`config.mk`:
```
export PLATFORM = ihp-sg13g2
export DESIGN_NAME = route_decoder
export DESIGN_NICKNAME = d
export VERILOG_FILES = /design/src/rtl/route_decoder.sv
export SDC_FILE = /design/constraint.sdc
export NUM_CORES = 1
export LEC_CHECK = 0
export BUFFER_PORTS_ARGS = -buffer_cell sg13g2_buf_2
export CAP_MARGIN = 20
export CELL_PAD_IN_SITES_DETAIL_PLACEMENT = 1
export CELL_PAD_IN_SITES_GLOBAL_PLACEMENT = 2
export CORE_MARGIN = 30
export CORE_UTILIZATION = 37
export DETAILED_ROUTE_END_ITERATION = 10
export HOLD_SLACK_MARGIN = 0.05
export PLACE_DENSITY_LB_ADDON = 0.1
export SLEW_MARGIN = 20
export SYNTH_ARGS = -nofsm -noshare
export SYNTH_HDL_FRONTEND = slang
export SYNTH_SLANG_ARGS = --single-unit
```
`constraint.sdc`:
```
create_clock -name clk -period 1.3 [get_ports clk]
set_input_delay 0.13 -clock clk [delete_from_list [all_inputs] [get_ports clk]]
set_output_delay 0.13 -clock clk [all_outputs]
set_load 0.03 [all_outputs]
```
`src/rtl/route_decoder.sv`:
```
// route_decoder
// Clocked 1-of-2 quadtree routing decoder for the NoC. A packet accepted on
// the valid/ready input is parked in a single holding register, its output
// port is decided from the destination address field, and it is then pushed
// into one of two circular-buffer FIFOs that feed the downstream ports.
//
// Routing:
//   LEAF = 0 : port = A[ADDR_W-1-LEVEL]
//   LEAF = 1 : port = ((A & MASK) == NODE_ADDR) ? 0 : 1, MASK = LEVEL MSB ones
//
// Optional build macro ROUTE_DECODER_STATS_EN adds saturating 16-bit
// per-port dispatch counters on ports cnt0/cnt1. Routing is unaffected.
module route_decoder #(
   parameter int                DATA_W    = 9,
   parameter int                ADDR_W    = 4,
   parameter int                LEVEL     = 0,
   parameter int                LEAF      = 0,
   parameter logic [ADDR_W-1:0] NODE_ADDR = '0,
   parameter int                DEPTH     = 2
) (
   input  logic              clk,
   input  logic              reset,
   input  logic              in_valid,
   output logic              in_ready,
   input  logic [DATA_W-1:0] in_data,
   output logic              out0_valid,
   input  logic              out0_ready,
   output logic [DATA_W-1:0] out0_data,
   output logic              out1_valid,
   input  logic              out1_ready,
   output logic [DATA_W-1:0] out1_data,
   output logic              sel_valid,
   output logic              sel
`ifdef ROUTE_DECODER_STATS_EN
   ,
   output logic [15:0]       cnt0,
   output logic [15:0]       cnt1
`endif
);

   localparam int                PTR_W      = $clog2(DEPTH);
   localparam logic [PTR_W:0]    FULL_COUNT = (PTR_W+1)'(DEPTH);
   localparam logic [PTR_W:0]    CNT_ONE    = (PTR_W+1)'(1);
   localparam logic [PTR_W-1:0]  PTR_ONE    = PTR_W'(1);
   localparam logic [ADDR_W-1:0] LEAF_MASK  = ~({ADDR_W{1'b1}} >> LEVEL);

   logic [ADDR_W-1:0] w_addr;
   logic              w_inPort;
   logic              w_accept;
   logic              w_dispatch;
   logic [1:0]        w_outReady;
   logic [1:0]        w_outValid;
   logic [1:0]        w_pop;
   logic [1:0]        w_push;
   logic [1:0]        w_space;

   logic              r_holdValid;
   logic [DATA_W-1:0] r_holdData;
   logic              r_holdPort;

   logic [DATA_W-1:0] r_mem   [2][DEPTH];
   logic [PTR_W-1:0]  r_wrPtr [2];
   logic [PTR_W-1:0]  r_rdPtr [2];
   logic [PTR_W:0]    r_count [2];

   // Decide the destination port of the packet currently on the input bus.
   // Only the address field matters; the payload bits below it never steer.
   always_comb begin
      w_addr = in_data[DATA_W-1 -: ADDR_W];
      if (LEAF != 0) begin
         w_inPort = ((w_addr & LEAF_MASK) == NODE_ADDR) ? 1'b0 : 1'b1;
      end else begin
         w_inPort = w_addr[ADDR_W-1-LEVEL];
      end
   end

   // FIFO status. A full FIFO still has room when it is being popped in the
   // same cycle, which is what keeps a saturated port at one packet per cycle.
   assign w_outReady    = {out1_ready, out0_ready};
   assign w_outValid[0] = (r_count[0] != '0);
   assign w_outValid[1] = (r_count[1] != '0);
   assign w_pop[0]      = w_outValid[0] && w_outReady[0];
   assign w_pop[1]      = w_outValid[1] && w_outReady[1];
   assign w_space[0]    = (r_count[0] != FULL_COUNT) || w_pop[0];
   assign w_space[1]    = (r_count[1] != FULL_COUNT) || w_pop[1];

   // Dispatch only looks at the held packet's own port, so a blocked packet
   // stalls the input even when the other port has room (head-of-line).
   always_comb begin
      w_dispatch = r_holdValid && w_space[r_holdPort];
      w_push     = 2'b00;
      if (w_dispatch) begin
         w_push[r_holdPort] = 1'b1;
      end
   end

   // The input is ready when the hold register is empty or is emptying now;
   // this never looks at in_valid or in_data.
   assign in_ready = !r_holdValid || w_dispatch;
   assign w_accept = in_valid && in_ready;

   assign sel_valid  = w_dispatch;
   assign sel        = w_dispatch & r_holdPort;
   assign out0_valid = w_outValid[0];
   assign out1_valid = w_outValid[1];
   assign out0_data  = r_mem[0][r_rdPtr[0]];
   assign out1_data  = r_mem[1][r_rdPtr[1]];

   // Holding register: a new accept overwrites it (reload on dispatch),
   // otherwise a dispatch simply empties it.
   always_ff @(posedge clk or posedge reset) begin
      if (reset) begin
         r_holdValid <= 1'b0;
         r_holdData  <= '0;
         r_holdPort  <= 1'b0;
      end else if (w_accept) begin
         r_holdValid <= 1'b1;
         r_holdData  <= in_data;
         r_holdPort  <= w_inPort;
      end else if (w_dispatch) begin
         r_holdValid <= 1'b0;
      end
   end

   // Two circular buffers. Pointers wrap naturally because DEPTH is a power
   // of two; simultaneous push and pop leave the occupancy unchanged.
   always_ff @(posedge clk or posedge reset) begin
      if (reset) begin
         for (int p = 0; p < 2; p++) begin
            r_wrPtr[p] <= '0;
            r_rdPtr[p] <= '0;
            r_count[p] <= '0;
            for (int i = 0; i < DEPTH; i++) begin
               r_mem[p][i] <= '0;
            end
         end
      end else begin
         for (int p = 0; p < 2; p++) begin
            if (w_push[p]) begin
               r_mem[p][r_wrPtr[p]] <= r_holdData;
               r_wrPtr[p]           <= r_wrPtr[p] + PTR_ONE;
            end
            if (w_pop[p]) begin
               r_rdPtr[p] <= r_rdPtr[p] + PTR_ONE;
            end
            if (w_push[p] && !w_pop[p]) begin
               r_count[p] <= r_count[p] + CNT_ONE;
            end else if (!w_push[p] && w_pop[p]) begin
               r_count[p] <= r_count[p] - CNT_ONE;
            end
         end
      end
   end

`ifdef ROUTE_DECODER_STATS_EN
   logic [15:0] r_cnt0;
   logic [15:0] r_cnt1;

   // Per-port dispatch counters; they stick at all-ones instead of wrapping.
   always_ff @(posedge clk or posedge reset) begin
      if (reset) begin
         r_cnt0 <= 16'h0000;
         r_cnt1 <= 16'h0000;
      end else begin
         if (w_push[0] && (r_cnt0 != 16'hFFFF)) begin
            r_cnt0 <= r_cnt0 + 16'd1;
         end
         if (w_push[1] && (r_cnt1 != 16'hFFFF)) begin
            r_cnt1 <= r_cnt1 + 16'd1;
         end
      end
   end

   assign cnt0 = r_cnt0;
   assign cnt1 = r_cnt1;
`endif

endmodule

```
==> results of run 1 <==
[layout make-up]
type	instances	area (um2)
sequential	54	2650
multi-input combinational	114	1620
fill	738	6480
clock buffer	9	131
timing repair buffer	55	504
inverter	8	43.5
clock inverter	2	10.9
[routing by layer]
metal / up-vias / GRT usage [%]
Metal3: 19 / 5.90
Metal2: 744 / 10.1
Metal5: - / 0
Metal4: 0 / 0
Metal1: 794 / -
[repair_timing]
item	4_1_cts	5_1_grt
endpoints found under the setup margin	0	1
endpoints found under the hold margin	0	2
resized for setup	0	1
hold buffers	0	2
[cell usage after synthesis, drive strengths merged]
cell	number	area share [%]
nor2	6	1.1
and3	2	0.58
dfrbpq	54	60
nand2b	4	0.83
xor2	1	0.33
o21ai	4	0.83
nor3	3	0.62
xnor2	5	1.7
inv	8	1.0
nand3	1	0.21
nand2	6	1.1
a22oi	1	0.25
nand3b	1	0.29
a21oi	7	1.6
nor2b	6	1.3
and2	2	0.41
buf	6	1.5
mux2	59	24
and4	1	0.33
or2	4	0.83
nor4	1	0.25
[registers in the layout, summed over array words and instances (netlist names)]
signal       flops
r_wrPtr          2
r_holdValid      1
r_rdPtr          2
r_mem           36
r_count          4
r_holdData       9
[cell families after synthesis]
kind of cell | count (synthesis)
mux | 59
simple gates | 37
xor+xnor | 6
buf+inv | 14
flops | 54
compound gates | 12
[where the power goes]
part	internal [uW]	switching, uW
Combinational	897	812
Clock	260	351
Sequential	3080	297
[final timing paths]
path                                              start                         to  cells after the start
worst max-delay path            r_holdValid$_DFFE_PP0P_      r_mem[15]$_DFFE_PP0P_                      5
worst min-delay path                           in_valid    r_holdValid$_DFFE_PP0P_                      3
worst max register to register  r_holdValid$_DFFE_PP0P_      r_mem[15]$_DFFE_PP0P_                      5
worst min register to register    r_mem[26]$_DFFE_PP0P_      r_mem[26]$_DFFE_PP0P_                      1
max in group asynchronous                         reset       r_mem[3]$_DFFE_PP0P_                      4
min in group asynchronous                         reset  r_holdData[5]$_DFFE_PP0P_                      2
[stage by stage]
step	setup slack (ns)	util [%]	total power (uW)
floorplan	0.0164	-	4580
global placement	0.173	41.8	5120
detailed placement	0.126	41.8	5170
CTS	0.0993	43.0	5790
global route	0.00525	43.3	6000
finish	0.126	43.3	5700
[critical path, stage by stage, from the launching register on]
cell and delay [ns]:
dfrbpq_1 0.26, nand2_2 0.14, a21oi_2 0.13, nor2b_1 0.18, buf_2 0.17, mux2_1 0.18
==> qor.txt, run 1 <==
Status: complete, no violations
Buffers on Ports: 36
Min Hold Slack: 0.0851 ns
Post-DR vias/cell: 6.43
Count of different cell masters after synthesis: 27
Post-route cell area: 4960 um2
Drt wl/cell: 32.3 um
CTS Buf Count: 9
Hold crit path type: in2reg
Largest net degree at the start of global routing: 9
Core area: 11400 um2
CTS root buffer: buf_4
Synth-to-Final Area Change: 13.3%
1st-pass router iterations: 4
Metal3 wire len: 3430 um
Worst Skew: 0.00270 ns
Top Ports: 37
Synth warn: 1
Post-synthesis simple-gate area fraction: 7.84%
Fin nets: 256
Max-fanout violation count: 0
Starting Density: 38.3%
Max Freq: 852 MHz
Crit Path Max Fanout: 7
Metal4 wire length: 52 um
Inserted Diodes: 0
RePlAce Congestion: 0.506
Netlist Area Pre-Place: 4370 um2
Commonest non-fill, non-tap cell in the layout: mux2_1
Max-cap violations: 0
Die ar.: 28500 um2
Slew HR: 90.5%
Sequential share of the synthesized area: 60.5%
GRT Total Usage: 3.88%
Longest Clk Path Bufs: 2
Final period util: 90.3%
Crit Path Category: reg2reg
Row cnt: 28
Clock transition at path regs: 0.05 ns
Antenna violations before repair: 0
Crit path DAT: 1.30 ns
Setup bufs post-CTS: 0
Share of post-route cells with drive strength above 1: 23.1%
Xor/xnor share of the synthesized area: 1.99%
Routed wire length: 7810 um
Pwr dens: 1150 nW/um2
Compound-Gate Fraction of Synth Area: 2.65%
Placed wire-length estimate: 6010 um
Worst-Skew Late Latency: 0.24 ns
CP Capture Type: flip-flop
Seq cells post-synth: 54
# Taps: 0
Leakage power: 0.415 uW
Multiplexer share of the synthesized area: 24.5%
Fin crit period: 1.17 ns
Slew Viols, Final: 0
Placed Area: 4780 um2
First-pass GRT wire length: 11900 um
Final hold vios: 0
Largest family of logic cells by synthesized area: multiplexers
CTS tree: built
Metal2 WL: 4340 um
RSZ-0062 raised after global routing: no
Placed Cells: 229
Post-route ant nets: 0
Gate Count Post-Synth: 182
Mapped Nets: 196
# setup viols final: 0
Measured slew at the worst slew-check pin: 0.237 ns
Clk sinks: 54
DIE HEIGHT: 169 um
Die W: 169 um
Via count: 1557
Worst R2R Setup Slack: 0.13 ns
GRT overflow: 0
Highest Signal Layer: Metal4
Final TNS setup: 0 ns
Max VDD drop: 0.00515 V
Worst Path Required: 1.42 ns
First DRT Iteration DRCs: 55
H-tree levels: 3
Vias in the first global route: 1735
Most frequent cells in the layout: mux2_1 (59), dfrbpq_1 (54), buf_2 (40)
Critical Path Start Type: flip-flop
DRC errors left: 0
Syn_area_per_cell: 24.0 um2
Finished Layout Cells: 242
No activity file was read; power rests on OpenSTA's default activity.
==> inputs of run 2 (changes only) <==
==> config.mk (replaced) <==
export PLATFORM = ihp-sg13g2
export DESIGN_NAME = route_decoder
export DESIGN_NICKNAME = d
export VERILOG_FILES = /design/src/rtl/route_decoder.sv
export SDC_FILE = /design/constraint.sdc
export NUM_CORES = 1
export LEC_CHECK = 0
export BUFFER_PORTS_ARGS = -buffer_cell sg13g2_buf_2
export CAP_MARGIN = 20
export CORE_MARGIN = 30
export CORE_UTILIZATION = 51
export DETAILED_ROUTE_END_ITERATION = 10
export HOLD_SLACK_MARGIN = 0.05
export PLACE_DENSITY = 0.78
export SYNTH_ARGS = -nofsm -noshare
export SYNTH_HDL_FRONTEND = slang
export SYNTH_SLANG_ARGS = --single-unit
==> qor.txt, run 2 (synthesis gave the netlist of run 1 again) <==
Most frequent cells in the layout: mux2_1 (59), dfrbpq_1 (54), buf_2 (43)
Die ar.: 23300 um2 (-18%)
Inserted Diodes: 0 (unchanged)
Crit Path Category: reg2out
Final period util: 89.1% (-1.2 points)
RePlAce Congestion: 0.518 (+2.4%)
Drt wl/cell: 28.6 um (-12%)
Post-route ant nets: 0 (unchanged)
Starting Density: 52.3% (+14 points)
Clock transition at path regs: 0.05 ns (about the same)
Crit path DAT: 1.03 ns (-0.27 ns)
Max VDD drop: 0.0112 V (+120%)
Share of post-route cells with drive strength above 1: 23.8% (+0.61 points)
Clk sinks: 54 (unchanged)
Core area: 8360 um2 (-27%)
Max-fanout violation count: 0 (unchanged)
# setup viols final: 0 (unchanged)
Die W: 153 um (-9.6%)
Critical Path Start Type: flip-flop
Via count: 1458 (-6.4%)
CTS root buffer: buf_4
# Taps: 0 (unchanged)
Max-cap violations: 0 (unchanged)
Setup bufs post-CTS: 0 (unchanged)
Cell Chain, Critical Path: buf_1 > mux2_1 > buf_2
Metal4 wire length: 23 um (-56%)
Commonest non-fill, non-tap cell in the layout: mux2_1
Fin crit period: 1.16 ns (-0.0158 ns)
Antenna violations before repair: 0 (unchanged)
Row cnt: 24 (-14%)
Leakage power: 0.245 uW (-41%)
Top Registers: r_mem: 36 flops, r_holdData: 9 flops, r_count: 4 flops
DRC errors left: 0 (unchanged)
Metal3 wire len: 3220 um (-5.9%)
Measured slew at the worst slew-check pin: 0.240 ns (+0.00237 ns)
CTS Buf Count: 9 (unchanged)
Max Freq: 864 MHz (+1.4%)
Metal2 WL: 3610 um (-17%)
First DRT Iteration DRCs: 52 (-5.5%)
Worst Path Required: 1.17 ns (-0.25 ns)
Largest net degree at the start of global routing: 9 (unchanged)
Routed wire length: 6860 um (-12%)
Layout filler cell count: 423 (-43%)
Synth-to-Final Area Change: 12.9%
Slew HR: 90.4% (-0.095 points)
DIE HEIGHT: 153 um (-9.6%)
Fin nets: 254 (-0.78%)
Worst-Skew Late Latency: 0.23 ns (about the same)
Max reg flops: 36 (unchanged)
GRT Total Usage: 4.01% (+0.13 points)
RSZ-0062 raised after global routing: no
Final hold vios: 0 (unchanged)
Top Ports: 37 (unchanged)
Worst Skew: 0.00381 ns (+0.00111 ns)
1st-pass router iterations: 4 (unchanged)
Largest register by flop count: r_mem
Max incr delay on CP: 0.33 ns (+0.07 ns)
CTS tree: built
First-pass GRT wire length: 10500 um (-12%)
Post-DR vias/cell: 6.08 (-5.6%)
Slew Viols, Final: 0 (unchanged)
CP Capture Type: primary output
GRT overflow: 0 (unchanged)
Final TNS setup: 0 ns (unchanged)
Pwr dens: 1150 nW/um2 (-0.36%)
Crit Path Max Fanout: 8 (+1)
Hold crit path type: in2reg
Vias in the first global route: 1590 (-8.4%)
Longest Clk Path Bufs: 2 (unchanged)
H-tree levels: 3 (unchanged)
Min Hold Slack: 0.0887 ns (+0.00358 ns)
Status: complete, no violations
Buffers on Ports: 36 (unchanged)
Worst path slowest cell: dfrbpq_1
Placed wire-length estimate: 5290 um (-12%)
## run 2: cell types whose count changed in the layout (fill, tap and decap cells not counted), sizes merged
cell | before | now
buf | 62 | 61
dlygate4sd3 | 2 | 1
## run 2: cell type report
cell class	instances	area, um2	area share [%]
inverters	8	43.5	0.882
multi-input cells	114	1620	32.8
clock buffers	9	131	2.65
clock inverters	2	10.9	0.221
flip-flops and latches	54	2650	53.6
repair buffers	53	488	9.89
## run 2: worst paths after layout
kind / startpoint / to / cells past startpoint / slack (ns)
worst max-delay path: r_rdPtr[0]$_DFFE_PP0P_ / out1_data[3] / 3 / 0.14
worst min-delay path: in_valid / r_holdValid$_DFFE_PP0P_ / 3 / 0.09
worst max register to register: r_holdData[8]$_DFFE_PP0P_ / r_mem[10]$_DFFE_PP0P_ / 5 / 0.15
worst min register to register: r_mem[26]$_DFFE_PP0P_ / r_mem[26]$_DFFE_PP0P_ / 1 / 0.28
max in group asynchronous: reset / r_mem[30]$_DFFE_PP0P_ / 4 / 0.71
min in group asynchronous: reset / r_holdData[8]$_DFFE_PP0P_ / 2 / 0.21
## run 2: layer usage
metal	track usage, %	part of all wire, %	up-vias
Metal1	-	-	788
Metal2	9.28	53	660
Metal3	7.00	47	10
Metal4	0	0.34	0
Metal5	0	0	-
## run 2: through the flow
step | util (%) | setup WS (ns) | std cells | total power (uW) | cell area [um2]
3_3_place_gp | 57.1 | 0.200 | 228 | 5110 | 4780
4_1_cts | 59.0 | 0.108 | 240 | 5730 | 4940
3_5_place_dp | 57.1 | 0.150 | 228 | 5140 | 4780
2_1_floorplan | - | 0.0164 | 182 | 4580 | 4370
6_report | 59.0 | 0.142 | 240 | 5650 | 4940
5_1_grt | 59.0 | 0.0630 | 240 | 5920 | 4940
## run 2: where the power goes
group / total (uW) / internal [uW] / switching, uW
sequential: 3390 / 3080 / 307
combinational: 1670 / 894 / 778
clock: 595 / 260 / 335
## run 2: repair_timing
item	in CTS	in global routing
hold buffers	1	0
endpoints found under the hold margin	1	0
endpoints found under the setup margin	0	0
gates resized for setup	0	0
## run 2: critical path: cells and delay by family (launching register included)
kind     cells  cell delay, ns
mux          1            0.18
buf+inv      2            0.28
flops        1            0.33
==> inputs of run 3 (changes only) <==
==> config.mk (replaced) <==
export PLATFORM = ihp-sg13g2
export DESIGN_NAME = route_decoder
export DESIGN_NICKNAME = d
export VERILOG_FILES = /design/src/rtl/route_decoder.sv
export SDC_FILE = /design/constraint.sdc
export NUM_CORES = 1
export LEC_CHECK = 0
export CAP_MARGIN = 20
export CORE_MARGIN = 30
export CORE_UTILIZATION = 55
export DETAILED_ROUTE_END_ITERATION = 10
export DONT_BUFFER_PORTS = 1
export HOLD_SLACK_MARGIN = 0.05
export PLACE_DENSITY = 0.77
export SYNTH_ARGS = -nofsm -noshare
export SYNTH_HDL_FRONTEND = slang
export SYNTH_SLANG_ARGS = --single-unit
==> qor.txt, run 3 (synthesis gave the netlist of run 1 again) <==
Status: complete, no violations
Clock transition at path regs: 0.05 ns (about the same)
Max-fanout violation count: 0 (unchanged)
Path depth of the worst reg2reg path: 5 (unchanged)
Pwr dens: 1130 nW/um2 (-1.4%)
Slew Viols, Final: 0 (unchanged)
Die ar.: 22300 um2 (-4.4%)
# Taps: 0 (unchanged)
Buffers on Ports: 0 (-100%)
Core area: 7720 um2 (-7.7%)
Max-cap violations: 0 (unchanged)
First DRT Iteration DRCs: 89 (+71%)
Hold crit path type: in2reg
CTS Buf Count: 9 (unchanged)
Worst R2R Setup Slack: 0.11 ns (-0.04 ns)
Worst path slowest cell: dfrbpq_1
Worst flop-to-flop path endpoint: r_mem[2]$_DFFE_PP0P_
Largest net degree at the start of global routing: 9 (unchanged)
Via count: 1453 (-0.34%)
Worst-Skew Late Latency: 0.23 ns (about the same)
GRT overflow: 0 (unchanged)
Max incr delay on CP: 0.25 ns (-0.08 ns)
CTS root buffer: buf_4
Crit Path Max Fanout: 7 (-1)
Critical Path Start Type: flip-flop
Setup bufs post-CTS: 0 (unchanged)
Routed wire length: 7230 um (+5.5%)
CP delay by family, top: simple AND/OR/NAND/NOR gates
Max VDD drop: 0.00396 V (-65%)
Fin crit period: 1.19 ns (+0.0330 ns)
RePlAce Congestion: 0.496 (-4.3%)
Most frequent cells in the layout: mux2_1 (59), dfrbpq_1 (54), dlygate4sd3_1 (13)
Final period util: 91.6% (+2.5 points)
Drt wl/cell: 33.2 um (+16%)
H-tree levels: 3 (unchanged)
Buf+Inv Stages, Crit Path: 1 (-1)
Worst Path Required: 1.41 ns (+0.24 ns)
DIE HEIGHT: 149 um (-2.2%)
Vias in the first global route: 1532 (-3.6%)
Fin nets: 232 (-8.7%)
Pwr Total: 5430 uW (-3.9%)
Hold Path Stages: 3 (unchanged)
CP Capture Type: flip-flop
# setup viols final: 0 (unchanged)
Clk sinks: 54 (unchanged)
DRC errors left: 0 (unchanged)
Largest register by flop count: r_mem
Worst Skew: 0.00442 ns (+0.000606 ns)
Synth-to-Final Area Change: 10.0%
Final hold vios: 0 (unchanged)
Max reg flops: 36 (unchanged)
Commonest non-fill, non-tap cell in the layout: mux2_1
Min-delay src: out1_ready
Inserted Diodes: 0 (unchanged)
Placed wire-length estimate: 5750 um (+8.6%)
Measured slew at the worst slew-check pin: 0.221 ns (-0.0184 ns)
Share of post-route cells with drive strength above 1: 10.1% (-14 points)
End of the worst hold path: r_count[1]$_DFFE_PP0P_
Post-DR vias/cell: 6.67 (+9.7%)
Antenna violations before repair: 0 (unchanged)
Cell Chain, Critical Path: nor2b_1 > a21oi_2 > nand2_1 > buf_1 > mux2_1
CTS tree: built
Longest Clk Path Bufs: 2 (unchanged)
Slew HR: 91.2% (+0.73 points)
Top Registers: r_mem: 36 flops, r_holdData: 9 flops, r_count: 4 flops
RSZ-0062 raised after global routing: no
GRT Total Usage: 4.56% (+0.55 points)
Row cnt: 23 (-4.2%)
First-pass GRT wire length: 11000 um (+4.4%)
Top Ports: 37 (unchanged)
Starting Density: 56.6% (+4.3 points)
Max Freq: 840 MHz (-2.8%)
Crit path DAT: 1.30 ns (+0.27 ns)
Final TNS setup: 0 ns (unchanged)
FF-to-FF Start: r_count[1]$_DFFE_PP0P_
Leakage power: 0.215 uW (-12%)
Post-route ant nets: 0 (unchanged)
Crit Path Category: reg2reg
1st-pass router iterations: 4 (unchanged)
Die W: 149 um (-2.2%)
-- run 3: cell types whose count changed in the layout (fill, tap and decap cells not counted) --
cell	previous run	this run
buf_2	43	8
dlygate4sd3_1	1	13
buf_1	8	10
buf_8	1	0
nand2b_1	4	3
nand2b_2	0	1
-- run 3: through the flow --
step | hold WS (ns) | std cells | setup WS (ns) | util [%] | cell area (um2)
2_1_floorplan | 0.229 | 182 | 0.0164 | - | 4370
3_3_place_gp | 0.233 | 194 | 0.161 | 57.6 | 4450
3_5_place_dp | 0.237 | 194 | 0.0572 | 57.6 | 4450
4_1_cts | 0.0649 | 218 | 0.0408 | 62.2 | 4800
5_1_grt | 0.0697 | 218 | 0.0171 | 62.3 | 4810
6_report | 0.0680 | 218 | 0.109 | 62.3 | 4810
-- run 3: timing repair --
| action | CTS | global route |
|---|---|---|
| hold buffers | 13 | 0 |
| gates resized for setup | 0 | 3 |
| hold endpoints to repair | 12 | 0 |
| setup endpoints to repair | 0 | 10 |
-- run 3: worst max-delay path by stage --
stage	from	end	slack (ns)	cells past startpoint
final	r_count[1]$_DFFE_PP0P_	r_mem[2]$_DFFE_PP0P_	0.11	5
after CTS	r_count[1]$_DFFE_PP0P_	r_holdData[3]$_DFFE_PP0P_	0.04	5
after global placement	r_count[3]$_DFFE_PP0P_	r_mem[25]$_DFFE_PP0P_	0.16	5
after floorplan	reset	r_count[0]$_DFFE_PP0P_	0.02	1
after detailed placement	r_count[1]$_DFFE_PP0P_	r_holdData[3]$_DFFE_PP0P_	0.06	5
after global routing	r_count[1]$_DFFE_PP0P_	r_mem[2]$_DFFE_PP0P_	0.02	5
-- run 3: worst reg2reg max path: stages (launching register included) --
cell,delay [ns]
dfrbpq_1,0.25
nor2b_1,0.19
a21oi_2,0.11
nand2_1,0.10
buf_1,0.22
mux2_1,0.21
-- run 3: power by group --
part | total, uW | switching [uW] | internal, uW
Combinational | 1460 | 756 | 705
Clock | 586 | 326 | 260
Sequential | 3390 | 305 | 3080
Total | 5430 | 1390 | 4050
-- run 3: area by class of cell --
| type | count | area [um2] |
|---|---|---|
| clock inverter | 2 | 10.9 |
| sequential | 54 | 2650 |
| clock buffer | 9 | 131 |
| fill | 357 | 2910 |
| timing repair buffer | 31 | 357 |
| inverter | 8 | 43.5 |
| multi-input combinational | 114 | 1620 |
-- run 3: routing by layer --
layer | track usage (%) | part of all wire (%) | wire length (um) | vias up
Metal2 | 11.6 | 55 | 3980 | 674
Metal4 | 0 | 1.9 | 136 | 0
Metal1 | - | - | - | 747
Metal5 | 0 | 0 | 0 | -
Metal3 | 7.11 | 43 | 3120 | 32
